This design was run with modified .lib files in place of the original ASAP7 PDK's. Gate delays, capacitances and power were changed (see the excerpt below), so these are not the results of the original ASAP7. The PDK's .lef, .gds and wire RC files are unchanged.

--- config.mk ---
export PLATFORM = asap7
export DESIGN_NAME = id_stage_flat
export DESIGN_NICKNAME = d
export VERILOG_FILES = /design/src/rtl/id_stage_if.sv /design/src/rtl/id_stage.sv /design/src/flat_wrapper.sv
export SDC_FILE = /design/constraint.sdc
export NUM_CORES = 2
export LEC_CHECK = 0
export BUFFER_PORTS_ARGS = -buffer_cell BUFx4_ASAP7_75t_R
export CAP_MARGIN = 5
export CORE_ASPECT_RATIO = 1.75
export CORE_MARGIN = 2
export CORE_UTILIZATION = 60
export CORNER = TC
export CTS_BUF_LIST = BUFx8_ASAP7_75t_R BUFx16f_ASAP7_75t_R
export CTS_CLUSTER_DIAMETER = 40
export DETAILED_ROUTE_END_ITERATION = 7
export GPL_TIMING_DRIVEN = 0
export PLACE_DENSITY_LB_ADDON = 0.15
export SLEW_MARGIN = 25
export SYNTH_ARGS = -nofsm -noshare
export SYNTH_HDL_FRONTEND = slang
export SYNTH_SLANG_ARGS = --single-unit
export TC_NLDM_LIB_FILES = /design/modified/asap7sc7p5t_AO_RVT_TT_nldm_211120.lib /design/modified/asap7sc7p5t_INVBUF_RVT_TT_nldm_220122.lib /design/modified/asap7sc7p5t_OA_RVT_TT_nldm_211120.lib /design/modified/asap7sc7p5t_SIMPLE_RVT_TT_nldm_211120.lib /design/modified/asap7sc7p5t_SEQ_RVT_TT_nldm_220123.lib
export TNS_END_PERCENT = 100
--- constraint.sdc ---
# times in ps, capacitances in fF
create_clock -name CLK -period 890 [get_ports CLK]
set_clock_uncertainty 15 [all_clocks]
set_input_delay 133.5 -clock CLK [delete_from_list [all_inputs] [get_ports CLK]]
set_output_delay 133.5 -clock CLK [all_outputs]
set_load 5 [all_outputs]
--- src/rtl/id_stage_if.sv ---
// Decode-stage bus: IF/WB/EX inputs and the ID/EX-facing outputs.
interface id_stage_if #(
   parameter int WORD_WIDTH = 32,
   parameter int CNT_WIDTH  = 16
);
   logic [WORD_WIDTH-1:0] IR_in;
   logic [WORD_WIDTH-1:0] PC4_in;
   logic                  IF_valid;
   logic                  flush;
   logic                  RegWrite_WB;
   logic [4:0]            WriteReg_WB;
   logic [WORD_WIDTH-1:0] WriteData_WB;
   logic                  MemRead_EX;
   logic [4:0]            Rt_EX;
   logic [WORD_WIDTH-1:0] A_0;
   logic [WORD_WIDTH-1:0] B_0;
   logic [5:0]            Out31_26_0;
   logic [5:0]            Out5_0_0;
   logic [4:0]            Out25_21_0;
   logic [4:0]            Out20_16_0;
   logic [4:0]            Out15_11_0;
   logic [4:0]            Out10_6_0;
   logic [WORD_WIDTH-1:0] PC4_out;
   logic                  valid_out;
   logic                  stall;
   logic [CNT_WIDTH-1:0]  stall_cnt;

   modport master (
      output IR_in, PC4_in, IF_valid, flush,
      output RegWrite_WB, WriteReg_WB, WriteData_WB,
      output MemRead_EX, Rt_EX,
      input  A_0, B_0, Out31_26_0, Out5_0_0,
      input  Out25_21_0, Out20_16_0, Out15_11_0, Out10_6_0,
      input  PC4_out, valid_out, stall, stall_cnt
   );

   modport slave (
      input  IR_in, PC4_in, IF_valid, flush,
      input  RegWrite_WB, WriteReg_WB, WriteData_WB,
      input  MemRead_EX, Rt_EX,
      output A_0, B_0, Out31_26_0, Out5_0_0,
      output Out25_21_0, Out20_16_0, Out15_11_0, Out10_6_0,
      output PC4_out, valid_out, stall, stall_cnt
   );
endinterface

--- src/rtl/id_stage.sv ---
// MIPS decode stage: IF/ID latch, regfile with WB bypass,
// load-use hazard detection and NOP bubble injection.
module id_stage #(
   parameter int WORD_WIDTH = 32,
   parameter int REG_COUNT  = 32,
   parameter int CNT_WIDTH  = 16
) (
   input logic       CLK,
   input logic       RST_N,
   id_stage_if.slave bus
);
   logic [WORD_WIDTH-1:0] ir_q, ir_d;
   logic [WORD_WIDTH-1:0] pc4_q, pc4_d;
   logic                  valid_q, valid_d;
   logic [CNT_WIDTH-1:0]  cnt_q, cnt_d;
   logic [WORD_WIDTH-1:0] rf_q [REG_COUNT];

   logic [5:0]            opcode, funct;
   logic [4:0]            rs, rt, rd, shamt;
   logic                  wr_en, uses_rt, stall;
   logic [WORD_WIDTH-1:0] rs_val, rt_val;

   assign opcode = ir_q[31:26];
   assign rs     = ir_q[25:21];
   assign rt     = ir_q[20:16];
   assign rd     = ir_q[15:11];
   assign shamt  = ir_q[10:6];
   assign funct  = ir_q[5:0];

   assign wr_en = bus.RegWrite_WB & (bus.WriteReg_WB != 5'd0);

   // Write-before-read: a same-cycle WB to the read address wins.
   always_comb begin
      rs_val = rf_q[rs];
      rt_val = rf_q[rt];
      if (wr_en && bus.WriteReg_WB == rs) rs_val = bus.WriteData_WB;
      if (wr_en && bus.WriteReg_WB == rt) rt_val = bus.WriteData_WB;
      if (rs == 5'd0) rs_val = '0;
      if (rt == 5'd0) rt_val = '0;
   end

   assign uses_rt = (opcode == 6'd0) | (opcode == 6'd4) |
                    (opcode == 6'd5) | (opcode == 6'd43);

   assign stall = valid_q & bus.MemRead_EX & (bus.Rt_EX != 5'd0) &
                  ((bus.Rt_EX == rs) | (uses_rt & (bus.Rt_EX == rt)));

   always_comb begin
      ir_d    = bus.IR_in;
      pc4_d   = bus.PC4_in;
      valid_d = bus.IF_valid;
      if (bus.flush) begin
         ir_d    = '0;
         pc4_d   = '0;
         valid_d = 1'b0;
      end else if (stall) begin
         ir_d    = ir_q;
         pc4_d   = pc4_q;
         valid_d = valid_q;
      end
   end

   always_comb begin
      cnt_d = cnt_q;
      if (stall && !bus.flush && cnt_q != {CNT_WIDTH{1'b1}})
         cnt_d = cnt_q + 1'b1;
   end

   always_ff @(posedge CLK or negedge RST_N) begin
      if (!RST_N) begin
         ir_q    <= '0;
         pc4_q   <= '0;
         valid_q <= 1'b0;
         cnt_q   <= '0;
      end else begin
         ir_q    <= ir_d;
         pc4_q   <= pc4_d;
         valid_q <= valid_d;
         cnt_q   <= cnt_d;
      end
   end

   always_ff @(posedge CLK or negedge RST_N) begin
      if (!RST_N) begin
         for (int i = 0; i < REG_COUNT; i++) rf_q[i] <= '0;
      end else if (wr_en) begin
         rf_q[bus.WriteReg_WB] <= bus.WriteData_WB;
      end
   end

   // Bubble is all-zero: sll $0,$0,0 with valid cleared.
   assign bus.A_0        = stall ? '0 : rs_val;
   assign bus.B_0        = stall ? '0 : rt_val;
   assign bus.Out31_26_0 = stall ? '0 : opcode;
   assign bus.Out25_21_0 = stall ? '0 : rs;
   assign bus.Out20_16_0 = stall ? '0 : rt;
   assign bus.Out15_11_0 = stall ? '0 : rd;
   assign bus.Out10_6_0  = stall ? '0 : shamt;
   assign bus.Out5_0_0   = stall ? '0 : funct;
   assign bus.valid_out  = stall ? 1'b0 : valid_q;
   assign bus.PC4_out    = pc4_q;
   assign bus.stall      = stall;
   assign bus.stall_cnt  = cnt_q;
endmodule

--- src/flat_wrapper.sv ---
// flat-port wrapper written by rule: the top's interface ports become plain ports
module id_stage_flat 
#(
   parameter int WORD_WIDTH = 32,
   parameter int REG_COUNT  = 32,
   parameter int CNT_WIDTH  = 16
)
  (CLK, RST_N, bus_IR_in, bus_PC4_in, bus_IF_valid, bus_flush, bus_RegWrite_WB, bus_WriteReg_WB, bus_WriteData_WB, bus_MemRead_EX, bus_Rt_EX, bus_A_0, bus_B_0, bus_Out31_26_0, bus_Out5_0_0, bus_Out25_21_0, bus_Out20_16_0, bus_Out15_11_0, bus_Out10_6_0, bus_PC4_out, bus_valid_out, bus_stall, bus_stall_cnt);
  id_stage_if #(.WORD_WIDTH(WORD_WIDTH), .CNT_WIDTH(CNT_WIDTH)) bus_i ();
  input logic CLK;
  input logic RST_N;
  input wire logic [$bits(bus_i.IR_in)-1:0] bus_IR_in;
  input wire logic [$bits(bus_i.PC4_in)-1:0] bus_PC4_in;
  input wire logic [$bits(bus_i.IF_valid)-1:0] bus_IF_valid;
  input wire logic [$bits(bus_i.flush)-1:0] bus_flush;
  input wire logic [$bits(bus_i.RegWrite_WB)-1:0] bus_RegWrite_WB;
  input wire logic [$bits(bus_i.WriteReg_WB)-1:0] bus_WriteReg_WB;
  input wire logic [$bits(bus_i.WriteData_WB)-1:0] bus_WriteData_WB;
  input wire logic [$bits(bus_i.MemRead_EX)-1:0] bus_MemRead_EX;
  input wire logic [$bits(bus_i.Rt_EX)-1:0] bus_Rt_EX;
  output wire logic [$bits(bus_i.A_0)-1:0] bus_A_0;
  output wire logic [$bits(bus_i.B_0)-1:0] bus_B_0;
  output wire logic [$bits(bus_i.Out31_26_0)-1:0] bus_Out31_26_0;
  output wire logic [$bits(bus_i.Out5_0_0)-1:0] bus_Out5_0_0;
  output wire logic [$bits(bus_i.Out25_21_0)-1:0] bus_Out25_21_0;
  output wire logic [$bits(bus_i.Out20_16_0)-1:0] bus_Out20_16_0;
  output wire logic [$bits(bus_i.Out15_11_0)-1:0] bus_Out15_11_0;
  output wire logic [$bits(bus_i.Out10_6_0)-1:0] bus_Out10_6_0;
  output wire logic [$bits(bus_i.PC4_out)-1:0] bus_PC4_out;
  output wire logic [$bits(bus_i.valid_out)-1:0] bus_valid_out;
  output wire logic [$bits(bus_i.stall)-1:0] bus_stall;
  output wire logic [$bits(bus_i.stall_cnt)-1:0] bus_stall_cnt;
  assign bus_i.IR_in = bus_IR_in;
  assign bus_i.PC4_in = bus_PC4_in;
  assign bus_i.IF_valid = bus_IF_valid;
  assign bus_i.flush = bus_flush;
  assign bus_i.RegWrite_WB = bus_RegWrite_WB;
  assign bus_i.WriteReg_WB = bus_WriteReg_WB;
  assign bus_i.WriteData_WB = bus_WriteData_WB;
  assign bus_i.MemRead_EX = bus_MemRead_EX;
  assign bus_i.Rt_EX = bus_Rt_EX;
  assign bus_A_0 = bus_i.A_0;
  assign bus_B_0 = bus_i.B_0;
  assign bus_Out31_26_0 = bus_i.Out31_26_0;
  assign bus_Out5_0_0 = bus_i.Out5_0_0;
  assign bus_Out25_21_0 = bus_i.Out25_21_0;
  assign bus_Out20_16_0 = bus_i.Out20_16_0;
  assign bus_Out15_11_0 = bus_i.Out15_11_0;
  assign bus_Out10_6_0 = bus_i.Out10_6_0;
  assign bus_PC4_out = bus_i.PC4_out;
  assign bus_valid_out = bus_i.valid_out;
  assign bus_stall = bus_i.stall;
  assign bus_stall_cnt = bus_i.stall_cnt;
  id_stage #(.WORD_WIDTH(WORD_WIDTH), .REG_COUNT(REG_COUNT), .CNT_WIDTH(CNT_WIDTH)) u_core (.CLK(CLK), .RST_N(RST_N), .bus(bus_i));
endmodule
--- asap7_excerpts/config.mk ---
# Excerpt of asap7/config.mk
# A value set with ?= is a default, which the design's own settings replace.
export DONT_USE_CELLS          = *x1p*_ASAP7* *xp*_ASAP7*
export DONT_USE_CELLS          += SDF* ICG*
export IO_PLACER_H             ?= M4
export IO_PLACER_V             ?= M5
export MIN_ROUTING_LAYER       ?= M2
export MIN_CLK_ROUTING_LAYER   ?= M4
export MAX_ROUTING_LAYER       ?= M7
--- asap7_excerpts/tech.lef ---
# Excerpt of asap7/lef/asap7_tech_1x_201209.lef
LAYER M1
  TYPE ROUTING ;
  DIRECTION VERTICAL ;
  PITCH 0.036 ;
  WIDTH 0.018 ;
END M1
LAYER M2
  TYPE ROUTING ;
  DIRECTION HORIZONTAL ;
  WIDTH 0.018 ;
  PITCH 0.045 0.036 ;
END M2
LAYER M3
  TYPE ROUTING ;
  DIRECTION VERTICAL ;
  PITCH 0.036 ;
  WIDTH 0.018 ;
END M3
LAYER M4
  TYPE ROUTING ;
  DIRECTION HORIZONTAL ;
  PITCH 0.048 ;
  WIDTH 0.024 ;
END M4
LAYER M5
  TYPE ROUTING ;
  DIRECTION VERTICAL ;
  PITCH 0.048 ;
  WIDTH 0.024 ;
END M5
LAYER M6
  TYPE ROUTING ;
  DIRECTION HORIZONTAL ;
  PITCH 0.064 ;
  WIDTH 0.032 ;
END M6
LAYER M7
  TYPE ROUTING ;
  DIRECTION VERTICAL ;
  PITCH 0.064 ;
  WIDTH 0.032 ;
  TYPE ROUTING ;
  DIRECTION VERTICAL ;
END M7
# Excerpt of asap7/lef/asap7sc7p5t_28_R_1x_220121a.lef
SITE asap7sc7p5t
  CLASS CORE ;
  SIZE 0.054 BY 0.270 ;
END asap7sc7p5t
--- asap7_excerpts/setRC.tcl ---
# Excerpt of asap7/setRC.tcl
# Resistance in kohm and capacitance in fF, per um of wire. Final timing uses extracted values instead.
set_layer_rc -layer M2 -resistance 4.62311E-02 -capacitance 1.84542E-01
set_layer_rc -layer M3 -resistance 3.63251E-02 -capacitance 1.53955E-01
set_layer_rc -layer M4 -resistance 2.03083E-02 -capacitance 1.89434E-01
set_layer_rc -layer M5 -resistance 1.93005E-02 -capacitance 1.71593E-01
set_layer_rc -layer M6 -resistance 1.18619E-02 -capacitance 1.76146E-01
set_layer_rc -layer M7 -resistance 1.25311E-02 -capacitance 1.47030E-01
set_wire_rc -signal -resistance 3.23151E-02 -capacitance 1.73323E-01
set_wire_rc -clock -resistance 5.13971E-02 -capacitance 1.44549E-01
--- asap7_excerpts/modified/cells.lib ---
/* modified .lib (not the original values) */
/* Excerpt of the modified library that the flow read. It holds, for a selection of cell families,
   the type with the most instances after synthesis. Some cells of the worst setup path after layout
   are included. Delay tables are given for some arcs of that path, cut to the rows and columns near
   its slews and loads. Where several tables fit an arc's edges, the slowest sets its delay; tables
   that set no delay on this path are left out. The other tables are samples, cut to their first
   index points. Units and nominal conditions, the same in each file, are given once. Other cells,
   attributes and tables are omitted. */
/* /design/modified/asap7sc7p5t_AO_RVT_TT_nldm_211120.lib (modified) */
library (asap7sc7p5t_AO_RVT_TT_nldm_211120) {
  delay_model : table_lookup;
  capacitive_load_unit (1,ff);
  leakage_power_unit : "1pW";
  time_unit : "1ps";
  voltage_unit : "1V";
  nom_voltage : 0.7;
  lu_table_template (delay_template_7x7_x1) {
    variable_1 : input_net_transition;
    variable_2 : total_output_net_capacitance;
  }
  power_lut_template (power_template_7x7_x1) {
    variable_1 : input_transition_time;
    variable_2 : total_output_net_capacitance;
  }
  cell (AO21x1_ASAP7_75t_R) {
    area : 0.08748;
    leakage_power () {
      value : 228.106;
    }
    pin (Y) {
      direction : output;
      function : "(A1 * A2) + (B)";
      max_capacitance : 46.08;
      timing () {
        related_pin : "A1";
        timing_sense : positive_unate;
        timing_type : combinational;
        cell_rise (delay_template_7x7_x1) {
          index_1 ("5, 10");
          index_2 ("0.72, 1.44");
          values ( \
            "18.1748, 21.742", \
            "19.3824, 22.9479" \
          );
        }
      }
      internal_power () {
        related_pin : "B";
        when : "(!A1 * !A2)";
        rise_power (power_template_7x7_x1) {
          index_1 ("5, 10");
          index_2 ("0.72, 1.44, 2.88");
          values ( \
            "0.0525574, 0.0546655, 0.0563914", \
            "0.0503942, 0.0523832, 0.0541726" \
          );
        }
      }
    }
    pin (A1) {
      direction : input;
      capacitance : 0.600507;
    }
    pin (A2) {
      direction : input;
      capacitance : 0.615622;
    }
    pin (B) {
      direction : input;
      capacitance : 0.616396;
    }
  }
}
/* /design/modified/asap7sc7p5t_INVBUF_RVT_TT_nldm_220122.lib (modified) */
library (asap7sc7p5t_INVBUF_RVT_TT_nldm_211120) {
  lu_table_template (delay_template_7x7_x1) {
    variable_1 : input_net_transition;
    variable_2 : total_output_net_capacitance;
  }
  cell (BUFx2_ASAP7_75t_R) {
    area : 0.0729;
    leakage_power () {
      value : 260.574;
    }
    pin (Y) {
      direction : output;
      function : "A";
      max_capacitance : 92.16;
    }
    pin (A) {
      direction : input;
      capacitance : 0.411395;
    }
  }
  cell (BUFx4_ASAP7_75t_R) {
    area : 0.10206;
    pin (Y) {
      direction : output;
      function : "A";
      max_capacitance : 184.32;
      timing () {
        related_pin : "A";
        timing_sense : positive_unate;
        timing_type : combinational;
        cell_rise (delay_template_7x7_x1) {
          index_1 ("20, 40");
          index_2 ("2.88, 5.76, 11.52");
          values ( \
            "40.5679, 45.8996, 55.018", \
            "49.8548, 55.1872, 64.3471" \
          );
        }
      }
    }
    pin (A) {
      direction : input;
      capacitance : 0.414838;
    }
  }
  cell (INVx1_ASAP7_75t_R) {
    area : 0.04374;
    leakage_power () {
      value : 67.018;
    }
    pin (Y) {
      direction : output;
      function : "!A";
      max_capacitance : 46.08;
      timing () {
        related_pin : "A";
        timing_sense : negative_unate;
        timing_type : combinational;
        cell_rise (delay_template_7x7_x1) {
          index_1 ("80, 160");
          index_2 ("1.44, 2.88, 5.76");
          values ( \
            "53.4343, 73.6073, 103.207", \
            "72.7789, 100.816, 142.065" \
          );
        }
      }
    }
    pin (A) {
      direction : input;
      capacitance : 0.570334;
    }
  }
}
/* /design/modified/asap7sc7p5t_OA_RVT_TT_nldm_211120.lib (modified) */
library (asap7sc7p5t_OA_RVT_TT_nldm_211120) {
  lu_table_template (delay_template_7x7_x1) {
    variable_1 : input_net_transition;
    variable_2 : total_output_net_capacitance;
  }
  cell (OA211x2_ASAP7_75t_R) {
    area : 0.11664;
    leakage_power () {
      value : 316.892;
    }
    pin (Y) {
      direction : output;
      function : "(A1 * B * C) + (A2 * B * C)";
      max_capacitance : 92.16;
      timing () {
        related_pin : "C";
        timing_sense : positive_unate;
        timing_type : combinational;
        when : "(A1 * !A2 * B)";
        cell_rise (delay_template_7x7_x1) {
          index_1 ("10, 20, 40");
          index_2 ("2.88, 5.76");
          values ( \
            "41.5383, 50.3936", \
            "43.9077, 52.7606", \
            "48.0773, 56.9784" \
          );
        }
      }
    }
    pin (A1) {
      direction : input;
      capacitance : 0.522258;
    }
    pin (A2) {
      direction : input;
      capacitance : 0.553092;
    }
    pin (B) {
      direction : input;
      capacitance : 0.421379;
    }
    pin (C) {
      direction : input;
      capacitance : 0.432766;
    }
  }
}
/* /design/modified/asap7sc7p5t_SIMPLE_RVT_TT_nldm_211120.lib (modified) */
library (asap7sc7p5t_SIMPLE_RVT_TT_nldm_211120) {
  lu_table_template (delay_template_7x7_x1) {
    variable_1 : input_net_transition;
    variable_2 : total_output_net_capacitance;
  }
  power_lut_template (power_template_7x7_x1) {
    variable_1 : input_transition_time;
    variable_2 : total_output_net_capacitance;
  }
  cell (AND2x2_ASAP7_75t_R) {
    area : 0.08748;
    leakage_power () {
      value : 338.516;
    }
    pin (Y) {
      direction : output;
      function : "(A * B)";
      max_capacitance : 92.16;
    }
    pin (A) {
      direction : input;
      capacitance : 0.425327;
    }
    pin (B) {
      direction : input;
      capacitance : 0.463163;
    }
  }
  cell (AND4x1_ASAP7_75t_R) {
    area : 0.10206;
    pin (Y) {
      direction : output;
      function : "(A * B * C * D)";
      max_capacitance : 46.08;
      timing () {
        related_pin : "A";
        timing_sense : positive_unate;
        timing_type : combinational;
        cell_rise (delay_template_7x7_x1) {
          index_1 ("80, 160, 320");
          index_2 ("2.88, 5.76");
          values ( \
            "81.9245, 101.109", \
            "98.3127, 117.291", \
            "121.911, 140.917" \
          );
        }
      }
    }
    pin (A) {
      direction : input;
      capacitance : 0.523266;
    }
    pin (B) {
      direction : input;
      capacitance : 0.486218;
    }
    pin (C) {
      direction : input;
      capacitance : 0.483388;
    }
    pin (D) {
      direction : input;
      capacitance : 0.499646;
    }
  }
  cell (NAND2x1_ASAP7_75t_R) {
    area : 0.08748;
    leakage_power () {
      value : 104.008;
    }
    pin (Y) {
      direction : output;
      function : "(!A) + (!B)";
      max_capacitance : 46.08;
      timing () {
        related_pin : "A";
        timing_sense : negative_unate;
        timing_type : combinational;
        cell_rise (delay_template_7x7_x1) {
          index_1 ("5, 10");
          index_2 ("0.72, 1.44");
          values ( \
            "10.896, 14.0084", \
            "12.6971, 15.9117" \
          );
        }
      }
    }
    pin (A) {
      direction : input;
      capacitance : 1.02979;
    }
    pin (B) {
      direction : input;
      capacitance : 1.02994;
    }
  }
  cell (NOR2x1_ASAP7_75t_R) {
    area : 0.08748;
    leakage_power () {
      value : 93.5516;
    }
    pin (Y) {
      direction : output;
      function : "(!A * !B)";
      max_capacitance : 46.08;
      timing () {
        related_pin : "A";
        timing_sense : negative_unate;
        timing_type : combinational;
        cell_rise (delay_template_7x7_x1) {
          index_1 ("5, 10");
          index_2 ("0.72, 1.44");
          values ( \
            "13.5794, 17.6844", \
            "15.7793, 19.9168" \
          );
        }
      }
      internal_power () {
        related_pin : "B";
        rise_power (power_template_7x7_x1) {
          index_1 ("5, 10, 20");
          index_2 ("0.72, 1.44, 2.88");
          values ( \
            "0.116321, 0.118601, 0.120239", \
            "0.112633, 0.116141, 0.117114", \
            "0.110101, 0.111971, 0.114047" \
          );
        }
      }
    }
    pin (A) {
      direction : input;
      capacitance : 0.720979;
    }
    pin (B) {
      direction : input;
      capacitance : 0.73237;
    }
  }
  cell (OR3x1_ASAP7_75t_R) {
    area : 0.08748;
    leakage_power () {
      value : 116.568;
    }
    pin (Y) {
      direction : output;
      function : "(A) + (B) + (C)";
      max_capacitance : 46.08;
      timing () {
        related_pin : "C";
        timing_sense : positive_unate;
        timing_type : combinational;
        cell_rise (delay_template_7x7_x1) {
          index_1 ("20, 40, 80");
          index_2 ("0.72, 1.44, 2.88");
          values ( \
            "18.9617, 22.0317, 27.8462", \
            "23.4085, 26.5191, 32.3766", \
            "29.3832, 32.5344, 38.2852" \
          );
        }
      }
    }
    pin (A) {
      direction : input;
      capacitance : 0.449547;
    }
    pin (B) {
      direction : input;
      capacitance : 0.420327;
    }
    pin (C) {
      direction : input;
      capacitance : 0.420544;
    }
  }
  cell (TIEHIx1_ASAP7_75t_R) {
    area : 0.04374;
    leakage_power () {
      value : 1.31525;
    }
    pin (H) {
      direction : output;
      function : "1";
    }
  }
  cell (XOR2x2_ASAP7_75t_R) {
    area : 0.16038;
    leakage_power () {
      value : 382.872;
    }
    pin (Y) {
      direction : output;
      function : "(A * !B) + (!A * B)";
      max_capacitance : 92.16;
      timing () {
        related_pin : "A";
        timing_sense : positive_unate;
        timing_type : combinational;
        when : "!B";
        cell_rise (delay_template_7x7_x1) {
          index_1 ("5, 10, 20");
          index_2 ("1.44, 2.88");
          values ( \
            "27.7728, 32.4829", \
            "29.2272, 33.9341", \
            "31.9239, 36.6089" \
          );
        }
      }
    }
    pin (A) {
      direction : input;
      capacitance : 0.911629;
    }
    pin (B) {
      direction : input;
      capacitance : 0.962311;
    }
  }
}
/* /design/modified/asap7sc7p5t_SEQ_RVT_TT_nldm_220123.lib (modified) */
library (asap7sc7p5t_SEQ_RVT_TT_nldm_220123) {
  lu_table_template (delay_template_7x7) {
    variable_1 : input_net_transition;
    variable_2 : total_output_net_capacitance;
  }
  power_lut_template (passive_power_template_7x1) {
    variable_1 : input_transition_time;
  }
  cell (DFFASRHQNx1_ASAP7_75t_R) {
    area : 0.37908;
    leakage_power () {
      value : 657.905;
    }
    pin (QN) {
      direction : output;
      function : "IQN";
      max_capacitance : 46.08;
      timing () {
        related_pin : "CLK";
        timing_sense : non_unate;
        timing_type : rising_edge;
        cell_fall (delay_template_7x7) {
          index_1 ("10, 20, 40, 80");
          index_2 ("1.44, 2.88, 5.76");
          values ( \
            "87.9911, 101.35, 121.091", \
            "92.9288, 106.29, 126.034", \
            "101.256, 114.622, 134.372", \
            "113.337, 126.706, 146.462" \
          );
        }
      }
    }
    pin (CLK) {
      direction : input;
      capacitance : 0.513818;
      internal_power () {
        when : "(!D * !RESETN * !SETN * !QN)";
        rise_power (passive_power_template_7x1) {
          index_1 ("5, 10");
          values ( \
            "0.178899, 0.176952" \
          );
        }
      }
    }
    pin (D) {
      direction : input;
      capacitance : 0.623464;
    }
    pin (RESETN) {
      direction : input;
      capacitance : 0.821167;
    }
    pin (SETN) {
      direction : input;
      capacitance : 1.19819;
    }
    ff (IQN,IQNN) {
      clear : "!SETN";
      clocked_on : "CLK";
      next_state : "!D";
      preset : "!RESETN";
    }
  }
}
# results with the modified .lib
Cells and area after synthesis, for the excerpt's cell types --
Instances and area:
- AO21x1 | count 1444, area 126.321 um^2
- NOR2x1 | count 1076, area 94.128 um^2
- DFFASRHQNx1 | count 1073, area 406.753 um^2
- OA211x2 | count 760, area 88.646 um^2
- BUFx2 | count 687, area 50.082 um^2
- NAND2x1 | count 684, area 59.836 um^2
- INVx1 | count 517, area 22.614 um^2
- AND2x2 | count 421, area 36.829 um^2
- OR3x1 | count 252, area 22.045 um^2
- AND4x1 | count 26, area 2.654 um^2
- XOR2x2 | count 12, area 1.925 um^2
- BUFx4 | count 1, area 0.102 um^2
- TIEHIx1 | count 1, area 0.044 um^2
- types not in the excerpt (31) | count 663, area 77.303 um^2
- all cells | count 7617, area 989.282 um^2

Slew, load and delay along the final worst setup path --
Extracted parasitics: loads include the wires, and delays are computed at the effective capacitance, not at the whole load.
Launch: path kind reg2out, launch clock arrival 127.9 ps
Arcs:
- DFFASRHQNx1 | pins CLK -> QN, edges rise -> fall, input wire delay 0.0 ps, input slew 21.9 ps, fanout 3, output load 5.04 fF, arc delay 121.3 ps, arrival at the output 249.2 ps
- BUFx3 | pins A -> Y, edges fall -> fall, input wire delay 1.5 ps, input slew 80.7 ps, fanout 10, output load 20.42 fF, arc delay 80.8 ps, arrival at the output 331.4 ps
- INVx1 | pins A -> Y, edges fall -> rise, input wire delay 6.8 ps, input slew 81.5 ps, fanout 2, output load 1.55 fF, arc delay 55.3 ps, arrival at the output 393.6 ps
- BUFx2 | pins A -> Y, edges rise -> rise, input wire delay 0.0 ps, input slew 64.2 ps, fanout 10, output load 14.13 fF, arc delay 80.3 ps, arrival at the output 473.9 ps
- BUFx3 | pins A -> Y, edges rise -> rise, input wire delay 2.0 ps, input slew 97.7 ps, fanout 10, output load 19.95 fF, arc delay 79.1 ps, arrival at the output 555.0 ps
- AND4x1 | pins A -> Y, edges rise -> rise, input wire delay 13.6 ps, input slew 105.1 ps, fanout 1, output load 3.14 fF, arc delay 88.4 ps, arrival at the output 657.1 ps
- OR3x1 | pins C -> Y, edges rise -> rise, input wire delay 1.1 ps, input slew 56.8 ps, fanout 1, output load 0.71 fF, arc delay 25.9 ps, arrival at the output 684.1 ps
- OA211x2 | pins C -> Y, edges rise -> rise, input wire delay 0.1 ps, input slew 11.3 ps, fanout 1, output load 3.12 fF, arc delay 42.4 ps, arrival at the output 726.6 ps
- BUFx4 | pins A -> Y, edges rise -> rise, input wire delay 0.7 ps, input slew 29.8 ps, fanout 1, output load 5.19 fF, arc delay 49.2 ps, arrival at the output 776.4 ps
At the end point: data arrival time 777.0 ps, required time 741.5 ps, slack -35.5 ps

# results with the modified .lib
==> run summary <==
### Drt
* 10.2 — routed vias/inst
* 0 — number of routed nets with antenna violations
* 51100 um — total detailed-routing wirelength
* 0 — DRC Markers
* 8 — router iterations before antenna repair
* 4782 — drt initial violations
* 5.35 um — average detailed-routed wire length per instance
* 97100 — vias

### Die
* 60.4% — effective utilization at floorplan
* 57.7 um — chip height
* 2000 um2 — Die Area
* 34.7 um — die width
* 258 — # IOs
* 1640 um2 — placeable core area
* 198 — Cell Rows

### Clock network
* 24 ps — clock edge transition at the registers on the reported setup and hold paths
* 129 ps — clock latency reported for the late side of the worst-skew pair
* BUFx16f — root buf cell
* done — clock tree from TritonCTS
* 1073 — number of clock sinks seen by CTS
* 3 — Clock H-tree levels
* 69 — CTS buffer count
* 3 — buffer depth of the longest clock path

### Min path
* 2 — Worst Hold Path Cells
* u_core.valid_q — Endpoint, Worst Hold
* in -> reg — Hold WC Path Type
* bus_IF_valid — hold path start

### Cells and area
* 28.3% — fraction of final layout cells with drive strength greater than 1
* 12.3% — growth of design area from synthesis to finish
* AO21x1 — most common cell after layout, fill and taps aside
* 1110 um2 — Post-Layout Inst Area
* AO21x1, NOR2x1, DFFASRHQNx1, TIEHIx1, OA211x2 — most frequent cells in the layout
* 499 um2 — multi-input combinational cell area
* 0 — n_diodes
* 8917 — layout filler cell count
* 407 um2 — area of all sequential standard cells
* 9111 — number of nets in the finished design
* 9543 — number of non-filler instances in the completed layout

### Synthesis
* 100% — async set-reset flop share out of synthesis
* 989 um2 — area of the mapped netlist
* 1 — count of synthesis-stage warnings from yosys
* 0.130 um2 — Avg Synthesized Cell Area
* 41.1% — sequential cell area fraction in the yosys report
* 1073 — number of storage elements in the synthesis netlist
* DFFASRHQNx1 — main flop type after synthesis
* 44 — synth unique cells
* 7617 — cell count after synthesis

### Job
* 0 — Max-Cap Viols

### Critical path
* 5 — Critical path buffers and inverters
* u_core.bus.PC4_out[20] — destination of the worst register-to-register timing path
* reg -> out — path type of the worst setup path
* 777 ps — arrival time at the worst endpoint
* output pin — nature of the critical path endpoint
* 121 ps — largest incremental delay on the critical path
* BUFx3, INVx1, BUFx2, BUFx3, AND4x1, OR3x1, OA211x2, BUFx4 — CP cell instances
* DFFASRHQNx1 — Slowest cell on crit path
* 10 — r2r worst-path depth
* register — kind of start point of the critical path
* u_core.ir_q[24] — worst reg2reg path startpoint
* BUFx3 — most common cell type on the critical path
* 742 ps — critical path required time
* 10 — CP Max Fanout
* buffers and inverters — largest delay contributor family on the critical path
* 321 ps — internal reg-to-reg setup slack

### Timing
* 1.08 GHz — achievable clock frequency
* 25.9 ps — worst hold margin
* 54 — final setup fails
* 925 ps — post-route minimum period
* 0 — Final Max Tran Viols
* 104% — period utilisation layout
* 0 — Hold Violations, Final
* yes — RSZ-0062 raised after global routing
* 33.4% — worst-case headroom to the max-slew limit
* -35.5 ps — Worst Slack Setup Final
* 213 ps — slew of the pin with the lowest slew margin
* -648 ps — final sum of negative setup slack

### Global routing
* 64400 um — global-route wire length before repair
* 29.1% — global router's overall resource usage
* 77 — largest net degree at the start of global routing
* 78900 — vias in the first global route
* 0 — total grt overflow

### Power and ir drop
* 1.72 mV — worst ir drop on vdd
* 3580 nW/um2 — power per cell area
* 1.44 uW — cell leakage power

### Placement
* 1080 um2 — dpl cell area
* 0.924 — weighted congestion at the end of routability-driven global placement
* 9422 — total instance count after detailed placement
* 38700 um — DP HPWL
* 69.5 ps — Place WS
* 220 — count of buffers from port buffering

### Status
* complete, but fails checks — run status
* negative setup slack — failing checks

==> flip-flops by register name, summed over array words and instances (netlist names) <==
register / count
u_core.bus.PC4_out: 32
u_core.ir_q: 32
u_core.bus.stall_cnt: 16
u_core.valid_q: 1
u_core.rf_q: 992
==> cells in the mapped netlist (24+ instances only) <==
library cell / instances / area [um2]
NAND2x1: 684 / 59.8
AOI22x1: 26 / 3.79
INVx1: 517 / 22.6
OA211x2: 760 / 88.6
OA22x2: 37 / 5.39
OAI21x1: 37 / 4.32
NOR2x1: 1076 / 94.1
OAI22x1: 27 / 3.94
DFFASRHQNx1: 1073 / 407
AND4x1: 26 / 2.65
BUFx3: 95 / 8.31
AND2x2: 421 / 36.8
AO222x2: 24 / 4.20
AO21x1: 1444 / 126
AND3x1: 98 / 8.57
AO221x1: 41 / 5.98
OR3x1: 252 / 22.0
BUFx2: 687 / 50.1
OA21x2: 105 / 10.7
OR4x1: 44 / 4.49
==> routing by layer <==
metal	track usage, %	part of all wire [%]	wire length, um
M7	7.04	3.4	1750
M6	3.36	2.8	1420
M5	29.5	18	9000
M4	18.2	19	9720
M3	50.0	39	20100
M2	42.7	18	9080
==> power breakdown <==
part | total (uW) | switching, uW | internal, uW
combinational | 1450 | 929 | 524
sequential | 1540 | 390 | 1150
clock | 983 | 585 | 398
total | 3980 | 1900 | 2070
==> timing repair <==
item	4_1_cts	5_1_grt
endpoints found under the setup margin	64	44
setup buffers	3	0
resized for setup	143	59
hold buffers	2	0
pin swaps	2	0
endpoints found under the hold margin	19	0
==> worst reg2reg max path: stages, from the launching register on <==
cell and delay [ps]:
DFFASRHQNx1 81, BUFx2 62, XOR2x1 43, AND5x1 64, NAND2x1 16, OA21x2 37, INVx2 50, BUFx3 57
BUFx3 52, AO21x1 31, AND2x2 30
==> how the worst max path moves through the flow <==
stage / startpoint / end / slack (ps) / depth (start not counted)
after CTS: u_core.ir_q[21] / bus_A_0[11] / -0.06 / 10
final: u_core.ir_q[20] / bus_B_0[27] / -35 / 8
after detailed placement: u_core.ir_q[23] / bus_A_0[17] / 70 / 9
after global routing: u_core.ir_q[17] / bus_B_0[13] / -6 / 11
after global placement: RST_N / u_core.rf_q[388] / -935 / 1
after floorplan: bus_WriteReg_WB[3] / bus_A_0[29] / 259 / 10
==> per-stage QoR <==
stage               utilization, %  power, uW
floorplan                        -       2440
global placement              65.6       2890
detailed placement            65.9       2890
CTS                           67.8       3840
global route                  67.9       3990
finish                        67.9       3980
==> layout make-up <==
| class | count | share of cell area (%) |
|---|---|---|
| buffer | 797 | 5.81 |
| clock buffer | 71 | 2.05 |
| clock inverter | 48 | 0.471 |
| inverter | 524 | 2.09 |
| multi-input combinational | 5219 | 44.9 |
| sequential | 1073 | 36.6 |
| tap | 496 | 1.30 |
| tie | 1073 | 4.22 |
| timing repair buffer | 242 | 2.56 |
==> cells by family after synthesis <==
family,count (synthesis),synth area share (%)
compound gates,2562,26.5
other cells,1,0.00442
xor+xnor,29,0.485
simple gates,2628,23.4
buf+inv,1324,8.47
flops,1073,41.1
Power figures use the tool's default switching activity.
